==> config.mk <==
export PLATFORM = ihp-sg13g2
export DESIGN_NAME = alu_issue_sequencer
export DESIGN_NICKNAME = d
export VERILOG_FILES = /design/src/rtl/alu_issue_sequencer.sv
export SDC_FILE = /design/constraint.sdc
export NUM_CORES = 1
export LEC_CHECK = 0
export BUFFER_PORTS_ARGS = -buffer_cell sg13g2_buf_2
export CAP_MARGIN = 40
export CORE_UTILIZATION = 48
export CTS_BUF_LIST = sg13g2_buf_16
export DETAILED_ROUTE_END_ITERATION = 8
export MAX_ROUTING_LAYER = Metal4
export PLACE_DENSITY = 0.78
export SETUP_SLACK_MARGIN = 0.05
export SYNTH_ARGS = -nofsm -noshare
export SYNTH_HDL_FRONTEND = slang
export SYNTH_SLANG_ARGS = --single-unit
==> constraint.sdc <==
create_clock -name clock -period 1.5 [get_ports clock]
set_input_delay 0.3 -clock clock [delete_from_list [all_inputs] [get_ports clock]]
set_output_delay 0.3 -clock clock [all_outputs]
set_load 0.03 [all_outputs]
==> src/rtl/alu_issue_sequencer.sv <==
// rtl/alu_issue_sequencer.sv - execute-stage issue sequencer driving the front end of a combinational ALU
//
// Accepts one decoded RV32E ALU op at a time, holds its operands in registers
// while the external ALU evaluates, captures the result and offers it to the
// register file on a valid/ready writeback port.
//
// Ports
//   clock, reset_n      single rising-edge clock, asynchronous active-low reset
//   issue_valid/ready   decode handshake; issue_op/a/b/rd carry the op
//   flush               synchronous kill of whatever is in flight
//   alu_a/alu_b         operands to the ALU (zero outside EXEC)
//   alu_operation       op code to the ALU (NONE outside EXEC)
//   alu_result          combinational ALU result, sampled at the end of EXEC
//   wb_valid/ready      writeback handshake towards the register file
//   wb_rd/data          destination register and result
//   wb_write_en         0 when the result must not be written
//   wb_illegal          op code was out of range; executed as NONE
//   ops_retired         count of completed writeback handshakes (wraps)

module alu_issue_sequencer #(
  parameter int COUNT_WIDTH = 32,
  parameter bit SUPPRESS_X0 = 1'b1
) (
  input  logic                   clock,
  input  logic                   reset_n,
  input  logic                   issue_valid,
  output logic                   issue_ready,
  input  logic [3:0]             issue_op,
  input  logic [31:0]            issue_a,
  input  logic [31:0]            issue_b,
  input  logic [3:0]             issue_rd,
  input  logic                   flush,
  output logic [31:0]            alu_a,
  output logic [31:0]            alu_b,
  output logic [3:0]             alu_operation,
  input  logic [31:0]            alu_result,
  output logic                   wb_valid,
  input  logic                   wb_ready,
  output logic [3:0]             wb_rd,
  output logic [31:0]            wb_data,
  output logic                   wb_write_en,
  output logic                   wb_illegal,
  output logic [COUNT_WIDTH-1:0] ops_retired
);

  localparam logic [3:0] OP_NONE = 4'd0;
  localparam logic [3:0] OP_LAST = 4'd10;

  typedef enum logic [1:0] {
    S_IDLE,
    S_EXEC,
    S_WB
  } state_t;

  state_t state;
  state_t next_state;

  // Low through reset and until the first clock edge after release, so the
  // issue port stays closed while the block is coming out of reset.
  logic running;

  // Operand registers: the only source of ALU inputs.
  logic [3:0]  op_q;
  logic [31:0] a_q;
  logic [31:0] b_q;
  logic [3:0]  rd_q;
  logic        illegal_q;

  // Strobes decoded by the FSM.
  logic accept;   // issue handshake this cycle
  logic capture;  // latch ALU result into wb_* this cycle
  logic retire;   // writeback handshake this cycle

  logic issue_illegal;
  logic result_killed;

  assign issue_illegal = (issue_op > OP_LAST);
  // Results are zeroed both for illegal ops and for suppressed x0 writes.
  assign result_killed = illegal_q || (SUPPRESS_X0 && (rd_q == 4'd0));

  // ---------------------------------------------------------------------------
  // State register
  // ---------------------------------------------------------------------------
  always_ff @(posedge clock or negedge reset_n) begin
    if (!reset_n) begin
      state   <= S_IDLE;
      running <= 1'b0;
    end else begin
      state   <= next_state;
      running <= 1'b1;
    end
  end

  // ---------------------------------------------------------------------------
  // Next state and outputs
  // ---------------------------------------------------------------------------
  always_comb begin
    next_state    = state;
    issue_ready   = 1'b0;
    wb_valid      = 1'b0;
    alu_a         = 32'd0;
    alu_b         = 32'd0;
    alu_operation = OP_NONE;
    capture       = 1'b0;
    retire        = 1'b0;
    accept        = 1'b0;

    case (state)
      S_IDLE: begin
        issue_ready = running;
      end
      S_EXEC: begin
        alu_a         = a_q;
        alu_b         = b_q;
        alu_operation = op_q;
        capture       = 1'b1;
        next_state    = S_WB;
      end
      S_WB: begin
        wb_valid    = 1'b1;
        // A new op may only enter when the current result leaves.
        issue_ready = wb_ready;
        retire      = wb_ready;
        if (wb_ready) begin
          next_state = S_IDLE;
        end
      end
      default: begin
        next_state = S_IDLE;
      end
    endcase

    // Flush overrides everything, including an issue or writeback handshake
    // that would otherwise complete in the same cycle.
    if (flush) begin
      issue_ready = 1'b0;
      capture     = 1'b0;
      retire      = 1'b0;
      next_state  = S_IDLE;
    end

    accept = issue_valid && issue_ready;
    if (accept) begin
      next_state = S_EXEC;
    end
  end

  // ---------------------------------------------------------------------------
  // Operand and writeback registers
  // ---------------------------------------------------------------------------
  always_ff @(posedge clock or negedge reset_n) begin
    if (!reset_n) begin
      op_q        <= OP_NONE;
      a_q         <= 32'd0;
      b_q         <= 32'd0;
      rd_q        <= 4'd0;
      illegal_q   <= 1'b0;
      wb_rd       <= 4'd0;
      wb_data     <= 32'd0;
      wb_write_en <= 1'b0;
      wb_illegal  <= 1'b0;
    end else if (flush) begin
      op_q        <= OP_NONE;
      a_q         <= 32'd0;
      b_q         <= 32'd0;
      rd_q        <= 4'd0;
      illegal_q   <= 1'b0;
      wb_rd       <= 4'd0;
      wb_data     <= 32'd0;
      wb_write_en <= 1'b0;
      wb_illegal  <= 1'b0;
    end else begin
      if (accept) begin
        // Out-of-range codes never reach the ALU; they run as NONE.
        op_q      <= issue_illegal ? OP_NONE : issue_op;
        a_q       <= issue_a;
        b_q       <= issue_b;
        rd_q      <= issue_rd;
        illegal_q <= issue_illegal;
      end
      if (capture) begin
        wb_rd       <= rd_q;
        wb_data     <= result_killed ? 32'd0 : alu_result;
        wb_write_en <= !result_killed;
        wb_illegal  <= illegal_q;
      end
    end
  end

  // ---------------------------------------------------------------------------
  // Retired-op counter
  // ---------------------------------------------------------------------------
  always_ff @(posedge clock or negedge reset_n) begin
    if (!reset_n) begin
      ops_retired <= '0;
    end else if (retire) begin
      ops_retired <= ops_retired + COUNT_WIDTH'(1);
    end
  end

endmodule
==> results of run 1 <==
cell usage in the layout (no fill, tap or decap), types with 6 or more instances in the layout:
| master | synthesis | final |
|---|---|---|
| sg13g2_nor2_1 | 6 | 6 |
| sg13g2_nand3_1 | 11 | 11 |
| sg13g2_xnor2_1 | 24 | 24 |
| sg13g2_nand2_1 | 90 | 90 |
| sg13g2_a21oi_1 | 7 | 7 |
| sg13g2_dfrbpq_1 | 146 | 145 |
| sg13g2_nand4_1 | 11 | 11 |
| sg13g2_buf_1 | 32 | 70 |
| sg13g2_buf_8 | 0 | 9 |
| sg13g2_xor2_1 | 8 | 8 |
| sg13g2_o21ai_1 | 73 | 73 |
| sg13g2_buf_2 | 7 | 236 |
| sg13g2_buf_4 | 1 | 31 |
| sg13g2_and2_1 | 72 | 72 |
| sg13g2_nand2b_1 | 75 | 75 |
| sg13g2_inv_1 | 34 | 48 |
| sg13g2_a22oi_1 | 32 | 32 |
| sg13g2_buf_16 | 0 | 49 |
routing by layer:
metal,vias to the layer above,global-route usage (%)
Metal5,-,-
Metal4,0,0
Metal3,55,16.1
Metal2,2509,22.4
Metal1,2973,-
cell families after synthesis:
family          Yosys count  share of synthesized area, %
compound gates          113                          9.25
xor+xnor                 32                          3.96
buf+inv                  74                          4.22
flops                   146                          60.9
mux                       1                         0.155
other cells               1                        0.0618
simple gates            285                          21.4
metrics by stage:
stage	power, W	hold slack, ns	instances	instance area [µm²]	setup WS, ns
after floorplan	0.00580	0.276	652	11700	0.207
after global placement	0.00609	0.270	956	14500	0.136
after detailed placement	0.00610	0.285	956	14500	0.0752
after CTS	0.0125	0.154	1019	16800	0.0434
after global routing	0.0127	0.146	1021	17000	0.0144
final	0.0125	0.179	1021	17000	0.102
worst min-delay path by stage:
| stage | from | endpoint | slack [ns] | cells past startpoint |
|---|---|---|---|---|
| after global placement | ops_retired[31] | ops_retired[31] | 0.27 | 1 |
| after CTS | issue_b[11] | b_q[11] | 0.15 | 3 |
| final | issue_b[14] | b_q[14] | 0.18 | 3 |
| after floorplan | a_q[0] | a_q[0] | 0.28 | 2 |
| after global routing | issue_b[14] | b_q[14] | 0.15 | 3 |
| after detailed placement | ops_retired[20] | ops_retired[20] | 0.29 | 1 |
worst min-delay path: cells and delay by family:
kind                   cells  cell delay (ns)
AND/OR/NAND/NOR            1             0.03
AO/OA/AOI/OAI              1             0.04
buffers and inverters      1             0.06
power breakdown:
part,switching (W),internal (W)
Clock,0.00162,0.00475
Sequential,0.0000668,0.00547
Combinational,0.000291,0.000248
flip-flops by register name, indices dropped and copies added (netlist names), 2 cells and up:
| register | count |
|---|---|
| a_q | 32 |
| b_q | 32 |
| op_q | 4 |
| ops_retired | 32 |
| rd_q | 4 |
| state | 2 |
| wb_data | 32 |
| wb_rd | 4 |
area by class of cell:
cell class	count	area (µm²)	share of cell area, %
multi-input cells	431	4090	24.0
repair buffers	346	3310	19.4
tie cells	1	7.26	0.0426
clock buffers	49	2220	13.0
clock inverters	14	76.2	0.447
inverters	34	185	1.09
flip-flops and latches	146	7150	42.0
what timing repair did:
action                                  in CTS  in global routing
gates resized for setup                     15                 34
pin swaps                                    0                  2
endpoints found under the hold margin        0                  0
endpoints found under the setup margin      59                 63
cloned                                       0                  0
setup buffers                                0                  2
==> impl_results.md, run 1 <==
- Highest layer used for signal routing: Metal4
- Effective utilization at floorplan: 48.6%
- Weighted congestion reported at the end of routability-driven placement: 0.777
- Share of cells above drive strength 1: roughly 33%
- Static leakage: between 600 and 700 nW
- Maximum buffer depth of the clock tree: 3
- Count of max-cap constraint violations: 0
- Most numerous cell in the Yosys netlist: sg13g2_dfrbpq_1
- Violated checks: max-fanout violations
- Slowest cell delay on critical path: 0.18 ns
- Number of clock buffers inserted by TritonCTS: 49
- Total of flip-flops plus latches after synthesis: ~150
- Slew at the pin closest to its max-slew limit: ~0.43 ns
- Endpoint class of the critical path: output port
- Data arrival time of the worst path: 1.10 ns
- TritonCTS clock tree: done
- Depth of the CTS H-tree: 5
- Worst flop-to-flop path endpoint: ops_retired[24]
- Average footprint of a synthesized cell: 18.0 µm²
- Setup-failing EPs final: 0
- Vias: 5,537
- Critical-path cell list: nor2b_2 > buf_8 > buf_2 > buf_2 > and2_1 > buf_4
- Residual DRC: 0
- Sequential share of the synthesized area: 60.9%
- Maximum number of pins on one net before global-route repair: 17
- Status: finished with violations
- DR WL/cell: 26.4 µm
- Power per Cell Area: roughly 730 nW/µm²
- Setup crit end: alu_a[13]
- Die Span X: 191 µm
- Boundary pin count: roughly 250
- Worst setup slack for register-to-register paths: 0.16 ns
- Synth area leader: sg13g2_dfrbpq_1
- Setup repair after global routing missed its margin: yes
- Hold violation count in the final report: 0
- Max Freq: 715 MHz
- Share of the synthesized area in the top cell type: 60.9%
- Routed Metal3 length: 12.8 mm
- Top cells by area, synth: sg13g2_dfrbpq_1 (61%), sg13g2_nand2b_1 (5.8%), sg13g2_o21ai_1 (5.6%)
- Port Buffers: 248
- Starting DRC count in detailed routing: 260
- Startpoint kind of the worst setup timing path: flop
- Min cycle time layout: 1.40 ns
- Buf+Inv Stages, Crit Path: 4
- Diodes inserted: 0
- Delay-heaviest family, CP: buffers and inverters
- Most frequent CP cell: sg13g2_buf_2
- Die Outline Area: 36,600 µm²
- Clock Sink Count: 146
- Ys flop type: sg13g2_dfrbpq_1
- Max Transition Viols Final: 0
- Hold-fix buffer count after cts: 0
- First drt pass iteration count: 4
- Largest clock skew in the final design: 0.00799 ns
- Area added between synthesis and finish: 45.2%
- Number of tap cells added at floorplan: 0
- Number of standard-cell rows in the floorplan: 41
- Routed vias/inst: 5.42
- Synthesis Warnings: 1
- Final core utilization: 70.5%
- Library cell used as clock root buffer: sg13g2_buf_16
- Net count after synthesis: 761
- Most instantiated cells after synthesis: sg13g2_dfrbpq_1 (146), sg13g2_nand2_1 (90), sg13g2_nand2b_1 (75)
- GRT Resource Usage Total: around an eighth
- Routed wl Metal4: 269 µm
- Max Fanout on Critical Path: 8
- Standard cell core area: 24,200 µm²
- Clock-pin slew reported for the worst setup and hold paths after clock tree synthesis: 0.02 ns
- Overflow left after global routing: 0
- Type of the setup path with the least slack: reg2out
- Total number of nets in the final design: between 1,000 and 1,500
- Synthesized area: 11,700 µm²
- Crit. path cell count: 6
- Length of routed wiring on Metal2: roughly 14 mm
- VDD IR-drop max: roughly 0.0074 V
- Global-route wire length before repair: 39.8 mm
- HP Class: in2reg
- Fraction of the cycle the final worst path needs: 93.2%
- FF-to-FF path depth: 6
- Timing startpoint of the critical path: state[0]
- Fillers: 1,069
- Insertion delay to the later sink of the worst-skew pair: 0.28 ns
- Die height: 191 µm
- Number of instances in the synthesized netlist: 652
- Worst max-slew margin expressed relative to the limit: 82.7%
- Synth cell types: 28
- Post-route setup TNS: 0 ns
- Number of nets still failing antenna checks after routing: 0
- Startpoint of the worst-slack reg-to-reg timing path: ops_retired[10]
- Vias in the first global route: 5,867
- Detailed-placement wirelength estimate: 20.6 mm
- Post-detailed-routing wire length: about 27 mm
- Required arrival time at the worst endpoint: 1.20 ns
- Pins over their fanout limit: 1
- Initial antenna violation count: 0
- Slowest cell on the critical path: sg13g2_dfrbpq_2
Power figures use the tool's default switching activity.
==> run 2: changes to the inputs <==
Settings changed: BUFFER_PORTS_ARGS -buffer_cell sg13g2_buf_2 to default, DONT_BUFFER_PORTS from default to 1, PLACE_DENSITY 0.78 to 0.66.
Clock period 1.5 ns to 1.6 ns, I/O delays scaled along.
==> run 2 against run 1 <==
The flow still finishes with violations (max-fanout violations). Global-route usage shrank 0.99 points. Sequential share of layout area up 7.4 points. Worst setup slack gained 0.020 ns. Critical path depth fell by 1. Via count is 16% lower. Clock-buffer cell count did not move. Sequential power shrank 6.1%. Clock skew is 0.0085 ns higher. Cell area down 15%. Power fell by 7.9%. Sequential cell count stayed put. Worst hold slack worse by 0.075 ns. Highest routed layer unchanged.
==> impl_results.md, run 2 (same netlist as run 1, synthesis figures left out) <==
- Static leakage: roughly 720 nW
- Diodes inserted: 0
- Number of nets still failing antenna checks after routing: 0
- Type of the setup path with the least slack: reg2out
- Number of standard cells in the final layout excluding fillers: 751
- Effective utilization at floorplan: 48.6%
- Status: finished with violations
- Residual DRC: 0
- Count of max-cap constraint violations: 0
- Data arrival time of the worst path: approximately 1.2 ns
- Min Hold Slack: around 0.10 ns
- Boundary pin count: around 250
- Die height: 191 µm
- Pins over their fanout limit: 1
- Top library cells by usage in the layout, fill and taps aside: sg13g2_dfrbpq_1 (145), sg13g2_nand2_1 (90), sg13g2_nand2b_1 (75)
- Number of clock buffers inserted by TritonCTS: a little under 50
- Slew at the pin closest to its max-slew limit: 0.408 ns
- Power per Cell Area: 791 nW/µm²
- Starting DRC count in detailed routing: 234
- Standard cell area after detailed placement: approximately 12,000 µm²
- Overflow left after global routing: 0
- Port Buffers: 0
- Vias: 4,636
- Initial antenna violation count: 0
- Min cycle time layout: 1.48 ns
- Maximum buffer depth of the clock tree: 3
- Die Span X: 191 µm
- Clock-pin slew reported for the worst setup and hold paths after clock tree synthesis: 0.02 ns
- Leading cell type in the layout, fill and taps excluded: sg13g2_dfrbpq_1
- Post-detailed-routing wire length: 24.2 mm
- Maximum number of pins on one net before global-route repair: between 100 and 150
- Endpoint class of the critical path: output port
- Post-route setup TNS: 0 ns
- Max Transition Viols Final: 0
- Startpoint kind of the worst setup timing path: flop
- Max Freq: 676 MHz
- TritonCTS clock tree: done
- Total number of nets in the final design: 848
- Worst max-slew margin expressed relative to the limit: approximately 84%
- Max Fanout on Critical Path: 7
- GRT Resource Usage Total: 12.1%
- Worst setup slack after placement: approximately 0.13 ns
- Library cell used as clock root buffer: sg13g2_buf_16
- Die Outline Area: 36,600 µm²
- Number of tap cells added at floorplan: 0
- Largest clock skew in the final design: around 0.016 ns
- Insertion delay to the later sink of the worst-skew pair: around 0.29 ns
- First drt pass iteration count: 4
- Vias in the first global route: 4,936
- Final instance area: 14,500 µm²
- Slack of the critical path: 0.121 ns
- Number of standard-cell rows in the floorplan: between 40 and 50
- Setup repair after global routing missed its margin: no
- Weighted congestion reported at the end of routability-driven placement: 0.735
- VDD IR-drop max: 0.00738 V
- Placed instance count: ~690
- DR WL/cell: 32.3 µm
- Routed vias/inst: 6.17
- Required arrival time at the worst endpoint: roughly 1.3 ns
- Hold-fix buffer count after cts: 0
- Depth of the CTS H-tree: 5
- Standard cell core area: ~24,000 µm²
- Global-route wire length before repair: about 36 mm
- Setup-failing EPs final: 0
- Share of cells above drive strength 1: 12.0%
- Area added between synthesis and finish: 23.5%
- Fraction of the cycle the final worst path needs: 92.4%
- HP Class: in2reg
- Fillers: 1,195
- Clock Sink Count: 146
- Detailed-placement wirelength estimate: roughly 18 mm
- Hold violation count in the final report: 0
- Violated checks: max-fanout violations
## run 2: cell count changes in the layout (fill, tap and decap cells not counted)
cell | before | now
sg13g2_buf_2 | 236 | 13
sg13g2_buf_4 | 31 | 1
sg13g2_buf_1 | 70 | 52
sg13g2_and2_1 | 72 | 62
sg13g2_and2_2 | 0 | 10
sg13g2_buf_8 | 9 | 10
## run 2: layout make-up
class | count | area [µm²] | share of cell area, %
clock buffers | 49 | 2220 | 15.3
tie cells | 1 | 7.26 | 0.0501
repair buffers | 76 | 746 | 5.14
inverters | 34 | 185 | 1.28
flip-flops and latches | 146 | 7150 | 49.3
clock inverters | 14 | 76.2 | 0.526
multi-input cells | 431 | 4110 | 28.3
## run 2: repair_timing
item / CTS / global route
setup buffers: 1 / 0
gates resized for setup: 15 / 1
endpoints found under the hold margin: 0 / 0
pin swaps: 3 / 0
endpoints found under the setup margin: 60 / 48
## run 2: worst max-delay path: stages (launching register included)
cell and delay [ns]:
sg13g2_dfrbpq_2 0.20, sg13g2_nor2b_2 0.13, sg13g2_buf_4 0.13, sg13g2_buf_2 0.12
sg13g2_buf_2 0.12, sg13g2_and2_2 0.17
## run 2: per-layer routing
layer / global-route usage (%) / vias up / wire length, µm
Metal5: - / - / 0
Metal4: 0.0487 / 0 / 231
Metal3: 14.5 / 40 / 11400
Metal2: 21.2 / 2160 / 12600
Metal1: - / 2436 / -
## run 2: worst paths after layout
| path | endpoint | startpoint | cells after the start | slack (ns) |
|---|---|---|---|---|
| min | wb_illegal | flush | 1 | 0.10 |
| max | alu_a[29] | state[0] | 5 | 0.12 |
| min reg2reg | b_q[30] | b_q[30] | 2 | 0.29 |
| max reg2reg | ops_retired[18] | state[1] | 5 | 0.17 |
| min in group asynchronous | a_q[6] | reset_n | 0 | 0.15 |
| max in group asynchronous | wb_data[17] | reset_n | 0 | 1.35 |
## run 2: power by group
group          switching, W  internal [W]
Combinational      0.000167      0.000126
Clock               0.00152       0.00445
Sequential        0.0000659       0.00513
## run 2: stage by stage
step,utilization [%],total power (W)
final,60.0,0.0115
after CTS,60.0,0.0115
after floorplan,-,0.00544
after global placement,50.3,0.00551
after global routing,60.0,0.0117
after detailed placement,50.3,0.00552
==> run 3: changes to the inputs <==
Settings changed: CELL_PAD_IN_SITES_DETAIL_PLACEMENT from default to 1, CELL_PAD_IN_SITES_GLOBAL_PLACEMENT from default to 2, CORE_UTILIZATION 48 to 39, PLACE_DENSITY 0.66 to default, PLACE_DENSITY_LB_ADDON from default to 0.1.
==> run 3 against run 2 <==
The run still ends with max-fanout violations unresolved. Sequential power about the same. Clock-buffer cell count unchanged. Register-to-register slack better by 0.11 ns. Sequential cell count unchanged. Utilization down 11 points. Routed wire length up 9.7%. Critical endpoint is now alu_operation[1].
==> impl_results.md, run 3 (same netlist as run 1, synthesis figures left out) <==
- Worst setup slack after placement: 0.109 ns
- Post-route setup TNS: 0 ns
- Routed wl Metal4: 183 µm
- Min cycle time layout: 1.47 ns
- Effective utilization at floorplan: 39.9%
- Worst max-slew margin expressed relative to the limit: 84.9%
- Die Span X: 208 µm
- Standard cell core area: 29,400 µm²
- Vias: approximately 4,700
- Max Freq: 681 MHz
- Fraction of the cycle the final worst path needs: 91.7%
- FF-to-FF path depth: 5
- Max Fanout on Critical Path: 8
- GRT Resource Usage Total: a little under an eighth
- Slowest cell on the critical path: sg13g2_dfrbpq_2
- Clock Sink Count: between 100 and 150
- Violated checks: max-fanout violations
- Hold violation count in the final report: 0
- Post-detailed-routing wire length: 26.6 mm
- Global-route wire length before repair: approximately 40 mm
- Standard cell area after detailed placement: between 10,000 and 15,000 µm²
- Die height: 208 µm
- Routed Metal3 length: 12.2 mm
- Library cell used as clock root buffer: sg13g2_buf_16
- Slack of the critical path: 0.133 ns
- Hold-fix buffer count after cts: 0
- Slowest cell delay on critical path: 0.20 ns
- Type of the setup path with the least slack: reg2out
- Final instance area: between 10,000 and 15,000 µm²
- Overall power of the completed layout: 0.0115 W
- Area added between synthesis and finish: 23.5%
- Slew at the pin closest to its max-slew limit: roughly 0.38 ns
- Detailed-placement wirelength estimate: a little under 20 mm
- Routed vias/inst: 6.23
- Length of routed wiring on Metal2: around 14 mm
- Static leakage: 978 nW
- First drt pass iteration count: 4
- Placed instance count: 690
- Residual DRC: 0
- Worst hold path startpoint: issue_a[19]
- DR WL/cell: 35.2 µm
- Buf+Inv Stages, Crit Path: 3
- Number of nets still failing antenna checks after routing: 0
- Setup-failing EPs final: 0
- Number of standard-cell rows in the floorplan: 45
- Data arrival time of the worst path: 1.15 ns
- Total number of nets in the final design: 852
- Boundary pin count: 249
- Starting DRC count in detailed routing: 177
- Vias in the first global route: approximately 5,200
- Timing startpoint of the critical path: state[0]
- Depth of the CTS H-tree: 5
- Number of tap cells added at floorplan: 0
- Count of max-cap constraint violations: 0
- Leading cell type in the layout, fill and taps excluded: sg13g2_dfrbpq_1
- Max Transition Viols Final: 0
- Most frequent CP cell: sg13g2_buf_4
- Share of cells above drive strength 1: 14.3%
- Startpoint of the worst-slack reg-to-reg timing path: ops_retired[3]
- HP Class: in2reg
- Power per Cell Area: around 800 nW/µm²
- Port Buffers: 0
- VDD IR-drop max: 0.00839 V
- Startpoint kind of the worst setup timing path: flop
- Delay-heaviest family, CP: buffers and inverters
- Number of standard cells in the final layout excluding fillers: roughly 760
- Setup repair after global routing missed its margin: no
- Maximum number of pins on one net before global-route repair: 147
- Worst setup slack for register-to-register paths: 0.28 ns
- Status: finished with violations
- TritonCTS clock tree: done
- Min-Delay Path Depth: 2
- Pins over their fanout limit: 1
- Maximum buffer depth of the clock tree: 3
- Largest clock skew in the final design: 0.0140 ns
- Required arrival time at the worst endpoint: 1.28 ns
- Worst Hold Endpoint: a_q[19]
- Diodes inserted: 0
- Initial antenna violation count: 0
- Die Outline Area: 43,500 µm²
- Number of clock buffers inserted by TritonCTS: 49
- Worst flop-to-flop path endpoint: ops_retired[20]
- Weighted congestion reported at the end of routability-driven placement: 0.744
- Endpoint class of the critical path: output port
- Insertion delay to the later sink of the worst-skew pair: 0.29 ns
- Top library cells by usage in the layout, fill and taps aside: sg13g2_dfrbpq_1 (144), sg13g2_nand2_1 (90), sg13g2_nand2b_1 (75)
- Critical-path cell list: nor2b_2 > buf_8 > buf_4 > buf_4 > and2_2
- Overflow left after global routing: 0
- Clock-pin slew reported for the worst setup and hold paths after clock tree synthesis: 0.02 ns
[run 3: changes by cell type in the layout (fill, tap and decap cells not counted)]
cell	previous run	this run
sg13g2_dfrbpq_2	1	2
sg13g2_dfrbpq_1	145	144
sg13g2_buf_2	13	6
sg13g2_and2_2	10	36
sg13g2_and2_1	62	36
sg13g2_buf_4	1	5
sg13g2_buf_8	10	4
sg13g2_buf_1	52	65
[run 3: how the worst max path moves through the flow]
| stage | depth (start not counted) | end |
|---|---|---|
| 6_report | 5 | alu_operation[1] |
| 5_1_grt | 5 | alu_a[15] |
| 4_1_cts | 5 | alu_b[28] |
| 3_5_place_dp | 5 | alu_b[28] |
| 3_3_place_gp | 5 | alu_b[28] |
| 2_1_floorplan | 6 | ops_retired[24] |
[run 3: area by class of cell]
class | count | area, µm²
Clock buffer | 49 | 2220
Clock inverter | 14 | 76.2
Fill cell | 1852 | 14900
Inverter | 34 | 185
Multi-Input combinational cell | 431 | 4150
Sequential cell | 146 | 7160
Tie cell | 1 | 7.26
Timing Repair Buffer | 80 | 693
[run 3: worst register-to-register path, delay by kind of cell (launching register included)]
| kind | cells | stage delay, ns |
|---|---|---|
| xor gates and xnor gates | 1 | 0.12 |
| DFF | 1 | 0.18 |
| and+or+nand+nor | 4 | 0.91 |
[run 3: timing repair]
action / CTS / global route
gates resized for setup: 46 / 6
pin swaps: 8 / 2
endpoints found under the setup margin: 45 / 44
setup buffers: 0 / 2
[run 3: per-layer routing]
layer / GRT usage [%] / up-vias / part of all wire [%]
Metal5: - / - / 0
Metal3: 13.1 / 33 / 46
Metal1: - / 2440 / -
Metal2: 20.2 / 2229 / 53
Metal4: 0 / 0 / 0.69
[run 3: stage by stage]
step                util (%)  hold slack (ns)
global route            49.3           0.0696
CTS                     49.1            0.105
finish                  49.3            0.126
global placement        41.0            0.286
floorplan                  -            0.276
detailed placement      41.0            0.292
[run 3: power by group]
| group | internal (W) | total, W | switching, W |
|---|---|---|---|
| combinational | 0.000119 | 0.000290 | 0.000172 |
| sequential | 0.00513 | 0.00520 | 0.0000645 |
| clock | 0.00445 | 0.00600 | 0.00155 |
| total | 0.00971 | 0.0115 | 0.00178 |
